`src/rtl/dance_pkg.sv`:
```
// rtl/dance_pkg.sv - shared LED-dance constants, pattern encoding and monitor states
package dance_pkg;
    localparam int N_LEDS = 18;
    localparam int POS_W  = 5;

    typedef enum logic [1:0] {
        UNKNOWN = 2'd0,
        UP      = 2'd1,
        DOWN    = 2'd2,
        BOUNCE  = 2'd3
    } pattern_t;

    typedef enum logic [1:0] {
        HUNT   = 2'd0,
        TRACK  = 2'd1,
        LOCKED = 2'd2
    } state_t;
endpackage

```
`src/rtl/led_onehot_enc.sv`:
```
// rtl/led_onehot_enc.sv - classifies an LED frame as single/blank/multi and encodes the lit index
module led_onehot_enc
    import dance_pkg::*;
(
    input  logic [N_LEDS-1:0] led_i,
    output logic [POS_W-1:0]  p_o,
    output logic              is_single_o,
    output logic              is_blank_o,
    output logic              is_multi_o
);
    always_comb begin
        p_o = '0;
        for (int i = 0; i < N_LEDS; i++) begin
            if (led_i[i]) p_o = POS_W'(i);
        end
    end

    // clearing the lowest set bit leaves zero only for a one-hot vector
    assign is_blank_o  = (led_i == '0);
    assign is_single_o = !is_blank_o && ((led_i & (led_i - N_LEDS'(1))) == '0);
    assign is_multi_o  = !is_blank_o && !is_single_o;
endmodule

```
`src/rtl/dance_monitor.sv`:
```
// rtl/dance_monitor.sv - tracks a running-light LED sequence, locks onto it and flags breaks
module dance_monitor
    import dance_pkg::*;
#(
    parameter int LOCK_N   = 4,
    parameter int HOLD_MAX = 2
) (
    input  logic              clk_i,
    input  logic              reset_i,
    input  logic              sample_i,
    input  logic [N_LEDS-1:0] led_i,
    output logic [POS_W-1:0]  position_o,
    output logic [1:0]        pattern_o,
    output logic              locked_o,
    output logic              error_o,
    output logic [7:0]        err_count_o
);
    localparam logic [POS_W-1:0] LAST       = POS_W'(N_LEDS - 1);
    localparam logic [7:0]       LOCK_N_W   = 8'(LOCK_N);
    localparam logic [7:0]       HOLD_MAX_W = 8'(HOLD_MAX);

    logic [POS_W-1:0] p;
    logic             single, blank, multi;

    led_onehot_enc u_enc (
        .led_i       (led_i),
        .p_o         (p),
        .is_single_o (single),
        .is_blank_o  (blank),
        .is_multi_o  (multi)
    );

    state_t           state_q;
    pattern_t         pattern_q, dir_q, dir_d;
    logic [POS_W-1:0] position_q, prev_q;
    logic [7:0]       stp_q, hld_q, hld_d, err_count_q;
    logic             locked_q, error_q, wrap_q;

    logic p_up, p_dn, first, hold, step_ok, rev, blank_ok, consistent;

    always_comb begin
        p_up     = (prev_q != LAST) && (p == prev_q + 5'd1);
        p_dn     = (prev_q != 5'd0) && (p == prev_q - 5'd1);
        first    = (state_q == TRACK) && (stp_q == 8'd0);
        hold     = single && (p == prev_q) && !wrap_q;
        hld_d    = hld_q + 8'd1;
        step_ok  = 1'b0;
        rev      = 1'b0;
        dir_d    = dir_q;
        if (single && !hold) begin
            if (wrap_q) begin
                step_ok = (p == 5'd0);
            end else if (first) begin
                if (p_up) begin
                    step_ok = 1'b1;
                    dir_d   = UP;
                end else if (p_dn || (prev_q == 5'd0 && p == LAST)) begin
                    step_ok = 1'b1;
                    dir_d   = DOWN;
                end
            end else if (dir_q == UP) begin
                if (p_up) begin
                    step_ok = 1'b1;
                end else if (p_dn && prev_q >= LAST - 5'd1) begin
                    step_ok = 1'b1;
                    rev     = 1'b1;
                    dir_d   = DOWN;
                end
            end else begin
                if (p_dn || (prev_q == 5'd0 && p == LAST)) begin
                    step_ok = 1'b1;
                end else if (p_up && prev_q <= 5'd1) begin
                    step_ok = 1'b1;
                    rev     = 1'b1;
                    dir_d   = UP;
                end
            end
        end
        // the UP wrap passes through one dark frame between the last and first LED
        blank_ok   = blank && !first && !wrap_q && (prev_q == LAST) && (dir_q == UP);
        consistent = step_ok || blank_ok || (hold && hld_d <= HOLD_MAX_W);
    end

    always_ff @(posedge clk_i) begin
        if (reset_i) begin
            state_q     <= HUNT;
            position_q  <= '0;
            pattern_q   <= UNKNOWN;
            locked_q    <= 1'b0;
            error_q     <= 1'b0;
            err_count_q <= '0;
            stp_q       <= '0;
            hld_q       <= '0;
            dir_q       <= UP;
            prev_q      <= '0;
            wrap_q      <= 1'b0;
        end else begin
            error_q <= 1'b0;
            if (sample_i) begin
                if (single) position_q <= p;
                case (state_q)
                    HUNT: begin
                        if (single) begin
                            state_q <= TRACK;
                            prev_q  <= p;
                            stp_q   <= '0;
                            hld_q   <= '0;
                            wrap_q  <= 1'b0;
                        end
                    end
                    default: begin
                        if (consistent) begin
                            hld_q  <= hold ? hld_d : 8'd0;
                            wrap_q <= blank_ok;
                            dir_q  <= dir_d;
                            if (single) prev_q <= p;
                            if (step_ok && stp_q != LOCK_N_W) stp_q <= stp_q + 8'd1;
                            if (state_q != LOCKED && step_ok && stp_q + 8'd1 == LOCK_N_W) begin
                                state_q   <= LOCKED;
                                locked_q  <= 1'b1;
                                pattern_q <= dir_d;
                            end
                            if (state_q == LOCKED && rev) pattern_q <= BOUNCE;
                        end else begin
                            hld_q     <= '0;
                            wrap_q    <= 1'b0;
                            stp_q     <= '0;
                            pattern_q <= UNKNOWN;
                            locked_q  <= 1'b0;
                            if (state_q == LOCKED) begin
                                error_q <= 1'b1;
                                if (err_count_q != 8'hFF) err_count_q <= err_count_q + 8'd1;
                            end
                            if (single) begin
                                state_q <= TRACK;
                                prev_q  <= p;
                            end else begin
                                state_q <= HUNT;
                            end
                        end
                    end
                endcase
            end
        end
    end

    assign position_o  = position_q;
    assign pattern_o   = pattern_q;
    assign locked_o    = locked_q;
    assign error_o     = error_q;
    assign err_count_o = err_count_q;
endmodule

```
`config.mk`:
```
export PLATFORM = ihp-sg13g2
export DESIGN_NAME = dance_monitor
export DESIGN_NICKNAME = d
export VERILOG_FILES = /design/src/rtl/dance_pkg.sv /design/src/rtl/led_onehot_enc.sv /design/src/rtl/dance_monitor.sv
export SDC_FILE = /design/constraint.sdc
export NUM_CORES = 1
export LEC_CHECK = 0
export ABC_AREA = 1
export BUFFER_PORTS_ARGS = -buffer_cell sg13g2_buf_1
export CAP_MARGIN = 20
export CELL_PAD_IN_SITES_DETAIL_PLACEMENT = 0
export CELL_PAD_IN_SITES_GLOBAL_PLACEMENT = 1
export CORE_MARGIN = 20
export CORE_UTILIZATION = 42
export DETAILED_ROUTE_END_ITERATION = 8
export MAX_ROUTING_LAYER = Metal4
export PLACE_DENSITY_LB_ADDON = 0.3
export SLEW_MARGIN = 20
export SYNTH_ARGS = -nofsm -noshare
export SYNTH_HDL_FRONTEND = slang
export SYNTH_SLANG_ARGS = --single-unit
```
`constraint.sdc`:
```
create_clock -name clk_i -period 2.6 [get_ports clk_i]
set_input_delay 0.39 -clock clk_i [delete_from_list [all_inputs] [get_ports clk_i]]
set_output_delay 0.39 -clock clk_i [all_outputs]
set_load 0.01 [all_outputs]
```
==> Yosys cells after proc, flatten, opt, wreduce, memory -nomap -nowiden <==
Cells that the tools add are included.
{ "op_classes": {"n_addsub": 6, "order_cmp": 3, "eq_ne": 18, "muxes": 64, "bitwise_logic": 4, "reduce_logical": 42} }
{ "op_table": {"columns": ["op", "n"], "rows": [
  ["$mux W8", 7],
  ["$mux W2", 19],
  ["$logic_not A18 Y1", 2],
  ["$mux W4", 8],
  ["$add A8 B1 Y8 const B", 3],
  ["$mux W1", 24],
  ["$logic_and A1 B1 Y1", 19],
  ["$and A18 B18 Y18", 1],
  ["$sub A18 B1 Y18 const B", 1],
  ["$eq A5 B5 Y1", 3],
  ["$reduce_and A3 Y1", 5],
  ["$mux W3", 4],
  ["$eq A5 B5 Y1 const B", 2],
  ["$logic_not A5 Y1", 2],
  ["$mux W5", 2],
  ["$ne A3 B1 Y1 const B", 3],
  ["$eq A8 B3 Y1 const B", 1],
  ["$le A8 B2 Y1 const B", 1],
  ["$logic_not A8 Y1", 1],
  ["$ne A8 B3 Y1 const B", 1],
  ["$ne A8 B8 Y1 const B", 1],
  ["$add A5 B1 Y5 const B", 1],
  ["$ge A5 B5 Y1 const B", 1],
  ["$le A5 B1 Y1 const B", 1],
  ["14 further kinds", 24]
]} }
{ "word_totals": {"regBits": 38, "in_bits": 21, "elab_cells": 147} }

==> Logic depth before layout (Yosys ltp) <==
Gate-level depths: netlist of the first run.
{ "depth": {"word_depth": 31, "mapped_depth": 32} }

==> Modules after synthesis <==
From an unflattened synthesis of the first run, not the netlist that was laid out.
{ "unflattened": {"cells_unflattened": 440, "hier_area_um2": 5267.2} }
{ "by_module_without_submodules": {"columns": ["mod", "n_inst", "cells_each", "area_per_inst_um2"], "rows": [
  ["dance_monitor", 1, 354, 4594.1],
  ["led_onehot_enc", 1, 86, 673.1]
]} }

==> Worst setup path after synthesis of the first run <==
No wires, ideal clock.
{ "synth_timing": {"kind": "in2reg", "start": "input led_i[12]", "end": "register stp_q[2]", "setup_time_ns": 0.118, "arrival_ns": 2.054, "slack_ns": 0.428, "cell_stages": 24, "path_buffers": 0, "path_cell_list": "nor2_1 nand2_2 nor2_2 nor2_2 xnor2_1 nand2_1 nand2_1 nor2b_1 nor3_2 nor2b_2 nand3_1 nor3_2 nor2_2 nand2_2 nand2_2 nand2_2 nand2_2 nand2_2 nand2_2 nand2_2 nand2_2 nand2_1 nand2_2 nor2b_2"} }
{ "synth_via": {"elab_chain_len": 19} }
{ "synth_rtl": {"columns": ["item", "line_no", "rtl"], "rows": [
  ["from (decl)", "dance_monitor.sv:11", "input logic [N_LEDS-1:0] led_i,"],
  ["$mux W4 (4 in a row)", "led_onehot_enc.sv:14", "if (led_i[i]) p_o = POS_W'(i);"],
  ["$mux W5 (2 in a row)", "led_onehot_enc.sv:14", null],
  ["$eq A5 B5 Y1, on equally long branches", "dance_monitor.sv:42, dance_monitor.sv:43", null],
  ["$logic_and A1 B1 Y1, on equally long branches", "dance_monitor.sv:42, dance_monitor.sv:43", null],
  ["$logic_and A1 B1 Y1, on equally long branches", "dance_monitor.sv:72, dance_monitor.sv:64", null],
  ["$mux W1, on equally long branches", "dance_monitor.sv:72, dance_monitor.sv:64", null],
  ["$mux W1, on equally long branches", "dance_monitor.sv:70, dance_monitor.sv:62", null],
  ["$mux W1", "dance_monitor.sv:61", "end else if (dir_q == UP) begin"],
  ["$mux W1", "dance_monitor.sv:53", "end else if (first) begin"],
  ["$mux W1", "dance_monitor.sv:51", "if (wrap_q) begin"],
  ["$mux W1", "dance_monitor.sv:50", "if (single && !hold) begin"],
  ["$logic_or A1 B1 Y1 (2 in a row)", "dance_monitor.sv:81", "consistent = step_ok || blank_ok || (hold && hld_d <= HOLD_MAX_W);"],
  ["$ne A3 B1 Y1 (no line) or $mux W8 (tied branches)", null, null],
  ["$reduce_and A3 Y1 (no line) or $mux W8 (tied branches)", null, null],
  ["to (signal assigned)", "dance_monitor.sv:117", "if (step_ok && stp_q != LOCK_N_W) stp_q <= stp_q + 8'd1;"],
  ["to (decl)", "dance_monitor.sv:36", "logic [7:0] stp_q, hld_q, hld_d, err_count_q;"]
]} }
Several ways; a longest one is shown, not always the timed one.
A chain may end at the register's enable or synchronous reset.

==> Worst setup path after layout of the first run <==
{ "layout_timing": {"start": "input led_i[15]", "end": "register stp_q[7]"} }
{ "layout_via": {"elab_chain_len": 16} }
{ "layout_rtl": {"columns": ["item"], "rows": [
  ["branches (longest 16 deep; another with $sub A18 B1 Y18)"]
]} }
Several ways; the timed one is not identified.

==> impl_metrics.yaml, run 1 <==
power_and_ir_drop:
  irDropWorstVdd_mv: 2.21
  power.density_nw_per_um2: 178
  p_total_uw: 980
  p_leak_uw: 0.346
finish:
  final_common_cell: "nand2_1"
  final_cell_mix: "84 x nand2_1, 54 x buf_1, 53 x inv_1, 36 x a21oi_1"
  area_delta_synth_final_pct: 14.6
  drive_gt1_share_pct: 13.8
  stdcell_count: 492
  diodes: 0
  post-route-cell-area_sq_um: 5500
  fin_nets: 515
floorplanning:
  die_area_sq_um: 21600
  core-area_sq_um: 10900
  fp.dieH_um: 147
  die_w_um: 147
  nWellTaps: 0
  io_pins: 38
  rows: 27
  start_util_pct: 44.2
worst_setup_path:
  cp_num_buf_inv: 2
  reg2reg_from: "prev_q[0]"
  r2r-end: "stp_q[7]"
  startpoint_type: "input pin"
  cp_num_cells: 23
  arrival_ps: 2480
  cp_slowest_cell: "xnor2_1"
  endpoint: "stp_q[7]"
  crit_chain: "buf_1 -> nor2_2 -> nand2_2 -> nor2_2 -> nor2_2 -> xnor2_1 -> nand2_2 -> nor2b_1 -> nor3_2 -> nor2b_2 -> nand3_1 -> nor3_2 -> nor2_2 -> nand2_2 -> nand2_2 -> nand2_2 -> nand2_2 -> nand2_2 -> nand2_2 -> nand2_2 -> buf_2 -> nand3_1 -> a21oi_1"
  crit_path_end_kind: "register"
  r2r_slack_ps: 450
  cp_max_fo: 6
  ff2ff_path_depth: 20
  critPathLaunch: "led_i[15]"
  critical_path_class: "in2reg"
  cp_top_family: "simple AND/OR/NAND/NOR gates"
  required_ps: 2690
  slowest_delay_ps: 180
  critical_path.most_common_cell: "nand2_2"
drt:
  drc: 0
  drt_iter0_drc: 123
  drtPass1Iterations: 4
  drt.antenna.violating_nets: 0
  vias_per_cell: 5.41
  routed_wl_um: 9250
  route.detailed.wl_per_inst_um: 18.8
  vias: 2664
timing:
  slew_viol_final: 0
  period_needed_ps: 2390
  slew_headroom_pct: 89.4
  rsz0062_at_grt: "no"
  finalHoldViolCount: 0
  drv_fanout: 0
  fin_ws_ps: 214
  fmax_ghz: 0.419
  fin_worst_skew_ps: 5.28
  fin_crit_sh_pct: 91.8
  setup_viol: 0
  max_slew.worst_pin.slew_ps: 265
  timing.setup.tns_ps: 0
placement:
  dpl.hpwl_um: 7660
  post_dp_cell_area_sq_um: 5330
  post-place-ws_ps: 1.65
  place_congestion: 0.613
  dp_cells: 479
  portBuffers: 37
global_route:
  grt_max_degree: 9
  grt_usage_pct: 8.50
  grt_pass1_vias: 2705
  gr-total-overflow: 0
  grt_pass1_wl_um: 15200
  antenna_found_initial: 0
clocking:
  clk_latency_ps: 230
  clock_path_buffers: 2
  htree_num_levels: 3
  cts_made_buffers: 9
  cts-root-buf: "buf_4"
  hold_buffers: 0
  cts_tree: "built"
  cts.sink_count: 32
  path_clk_slew_ps: 30
synth:
  yosysUniqueCellTypes: 31
  syn_inst: 402
  syn_avg_cell_area_sq_um: 11.9
  synth-seq-cells: 32
  synth_area_sq_um: 4800
  yosysSeqAreaShare_pct: 32.6
  ys_warn_count: 1
status:
  run_status: "complete, no violations"
run:
  cap_violations: 0
hold_path:
  hp-class: "reg2reg"
## metrics by stage
step                hold slack [ps]  util (%)
floorplan                       262         -
global placement                271      49.0
detailed placement              279      49.0
CTS                             288      50.3
global route                    299      50.6
finish                          284      50.6
## Yosys cell counts (all sizes together)
library cell | number | area share, %
a21o | 1 | 0.26
a21oi | 37 | 7.1
a221oi | 1 | 0.30
a22oi | 3 | 0.68
and3 | 1 | 0.26
buf | 4 | 1.1
dfrbpq | 32 | 33
dlygate4sd2 | 1 | 0.30
inv | 62 | 7.5
nand2 | 104 | 17
nand2b | 2 | 0.38
nand3 | 32 | 6.0
nand3b | 5 | 1.3
nand4 | 10 | 2.3
nor2 | 43 | 7.5
nor2b | 16 | 3.5
nor3 | 17 | 4.1
nor4 | 6 | 1.6
o21ai | 12 | 2.3
tiehi | 1 | 0.15
xnor2 | 8 | 2.4
xor2 | 4 | 1.2
## repair_timing
item | in CTS | in global routing
setup buffers | 0 | 4
endpoints found under the setup margin | 0 | 2
endpoints found under the hold margin | 0 | 0
gates resized for setup | 0 | 3
## worst min-delay path by stage
stage | start | to | cells past startpoint
6_report | hld_q[0] | hld_q[0] | 2
5_1_grt | hld_q[0] | hld_q[0] | 2
4_1_cts | hld_q[0] | hld_q[0] | 2
3_5_place_dp | hld_q[0] | hld_q[0] | 2
3_3_place_gp | hld_q[0] | hld_q[0] | 2
2_1_floorplan | hld_q[0] | hld_q[0] | 2
## registers in the layout, indices dropped and copies added (netlist names), 2 cells and up
register and cells:
err_count_o 8, stp_q 8, hld_q 2, prev_q 5, state_q 2, dir_q 2, pattern_o 2
## logic make-up after synthesis
kind of cell	count (synthesis)	synth area share [%]
flops	32	32.6
other cells	1	0.151
simple gates	236	44.1
compound gates	54	10.6
xor+xnor	12	3.63
buf+inv	67	8.88
## cell type report
| cell class | count | area [sq um] |
|---|---|---|
| sequential | 32 | 1570 |
| multi-input combinational | 302 | 2810 |
| tie | 32 | 232 |
| inverter | 62 | 361 |
| fill | 685 | 5370 |
| timing repair buffer | 55 | 401 |
| clock buffer | 9 | 131 |
## report_power, final
| group | internal, uW | total [uW] | switching [uW] |
|---|---|---|---|
| logic | 24.4 | 74.3 | 49.8 |
| registers | 663 | 663 | 0.00161 |
| clock network | 126 | 243 | 116 |
## layer usage
layer	GRT usage, %	vias to the layer above	routed length (um)
Metal3	9.92	26	4190
Metal2	15.1	1164	4920
Metal5	-	-	0
Metal1	-	1474	-
Metal4	0	0	136
## worst min-delay path, cell delays in order, from the launching register on
cell and delay [ps]:
dfrbpq_1 180, a21oi_1 40, nor2_1 30
Power figures use the tool's default switching activity.
==> run 2: changes to the inputs <==
--- a/config.mk
+++ b/config.mk
@@ -6,10 +6,11 @@
 export NUM_CORES = 1
 export LEC_CHECK = 0
 export ABC_AREA = 1
-export BUFFER_PORTS_ARGS = -buffer_cell sg13g2_buf_1
+export BUFFER_PORTS_ARGS = -buffer_cell sg13g2_buf_2
 export CAP_MARGIN = 20
 export CELL_PAD_IN_SITES_DETAIL_PLACEMENT = 0
 export CELL_PAD_IN_SITES_GLOBAL_PLACEMENT = 1
+export CORE_ASPECT_RATIO = 0.8
 export CORE_MARGIN = 20
 export CORE_UTILIZATION = 42
 export DETAILED_ROUTE_END_ITERATION = 8
==> run 2 against run 1 <==
Sequential power about the same. Flip-flop and latch count unchanged. Setup slack gained 32 ps. First-iteration DRC count down 32%. Register-to-register slack hardly changed. Via count rose by 0.30%. Total power up 0.26%. Critical endpoint is now stp_q[4].
==> impl_metrics.yaml, run 2 (same netlist as run 1, synthesis figures left out) <==
timing:
  setup_viol: 0
  rsz0062_at_grt: "no"
  finalHoldViolCount: 0
  fmax_ghz: 0.425
  slew_headroom_pct: 84.8
  fin_crit_sh_pct: 90.5
  max_slew.worst_pin.slew_ps: 381
  slew_viol_final: 0
  drv_fanout: 0
  fin_worst_skew_ps: 5.39
  period_needed_ps: 2350
  timing.setup.tns_ps: 0
finish:
  drive_gt1_share_pct: 21.5
  final_cell_mix: "85 x nand2_1, 53 x inv_1, 38 x buf_2, 36 x a21oi_1"
  diodes: 0
  post-route-util_pct: 51.8
  area_delta_synth_final_pct: 16.6
  final_common_cell: "nand2_1"
  fin_nets: 516
floorplanning:
  nWellTaps: 0
  die_area_sq_um: 21600
  rows: 24
  fp.dieH_um: 136
  core-area_sq_um: 10800
  start_util_pct: 44.5
  io_pins: 38
  die_w_um: 160
worst_setup_path:
  cp_max_fo: 6
  arrival_ps: 2440
  startpoint_type: "input pin"
  crit_path_end_kind: "register"
  required_ps: 2690
  critical_path_class: "in2reg"
placement:
  portBuffers: 37
  place_congestion: 0.620
  dpl.hpwl_um: 8240
drt:
  drtPass1Iterations: 4
  vias_per_cell: 5.42
  drc: 0
  vias: 2672
  drt_iter0_drc: 84
  routed_wl_um: 9660
  drt.antenna.violating_nets: 0
  route.detailed.wl_per_inst_um: 19.6
clocking:
  clk_latency_ps: 220
  cts-root-buf: "buf_4"
  cts_tree: "built"
  path_clk_slew_ps: 40
  clock_path_buffers: 2
  hold_buffers: 0
  cts.sink_count: 32
  htree_num_levels: 3
  cts_made_buffers: 9
run:
  cap_violations: 0
hold_path:
  hp-class: "reg2reg"
global_route:
  grt_usage_pct: 8.85
  grt_pass1_vias: 2808
  grt_max_degree: 9
  antenna_found_initial: 0
  gr-total-overflow: 0
  grt_pass1_wl_um: 15800
status:
  run_status: "complete, no violations"
power_and_ir_drop:
  irDropWorstVdd_mv: 1.93
  p_leak_uw: 0.339
  power.density_nw_per_um2: 175
-- run 2: path summary, 6_finish.rpt --
check	from	end	slack, ps	depth (start not counted)
worst max-delay path	led_i[14]	stp_q[4]	250	24
worst min-delay path	hld_q[0]	hld_q[0]	290	2
worst min register to register	hld_q[0]	hld_q[0]	290	2
worst max register to register	prev_q[1]	stp_q[4]	460	20
-- run 2: cell type report --
cell class / instances / area (sq um)
multi-input cells: 302 / 2810
repair buffers: 56 / 499
clock buffers: 9 / 131
inverters: 62 / 361
fillers: 686 / 5200
flip-flops and latches: 32 / 1570
tie cells: 32 / 232
-- run 2: per-stage QoR --
step / cells / setup WS [ps] / power [uW] / cell area, sq um / hold slack (ps)
detailed placement: 482 / 6.40 / 746 / 5440 / 281
CTS: 491 / 233 / 988 / 5570 / 291
global placement: 482 / 50.1 / 746 / 5440 / 272
floorplan: 433 / 428 / 720 / 5030 / 262
global route: 493 / 13.1 / 1020 / 5600 / 300
finish: 493 / 246 / 982 / 5600 / 285
-- run 2: repair_timing --
| item | CTS | global route |
|---|---|---|
| gates resized for setup | 0 | 2 |
| endpoints found under the setup margin | 0 | 2 |
| setup buffers | 0 | 2 |
-- run 2: power by group --
group          switching (uW)  total (uW)  internal (uW)
clock                     114         241            126
sequential            0.00167         663            663
combinational            51.5        79.1           27.5
total                     166         982            817
-- run 2: layer usage --
layer	global-route usage, %	vias up	wire (um)
Metal5	-	-	0
Metal4	0	0	87
Metal3	11.5	29	4930
Metal2	14.0	1167	4650
Metal1	-	1476	-
-- run 2: worst max-delay path, stage by stage --
cell	delay, ps
buf_2	70
nor2_2	100
nand2_2	90
nor2_2	100
nor2_2	70
xnor2_1	170
nand2_1	110
nand2_1	50
nor2b_1	40
nor3_2	110
nor2b_2	150
nand3_1	120
nor3_2	110
nor2_2	60
nand2_2	40
nand2_2	50
nand2_2	50
nand2_2	70
nand2_2	60
nand2_2	90
nand2_2	100
buf_8	100
nand3_1	60
a21oi_1	80
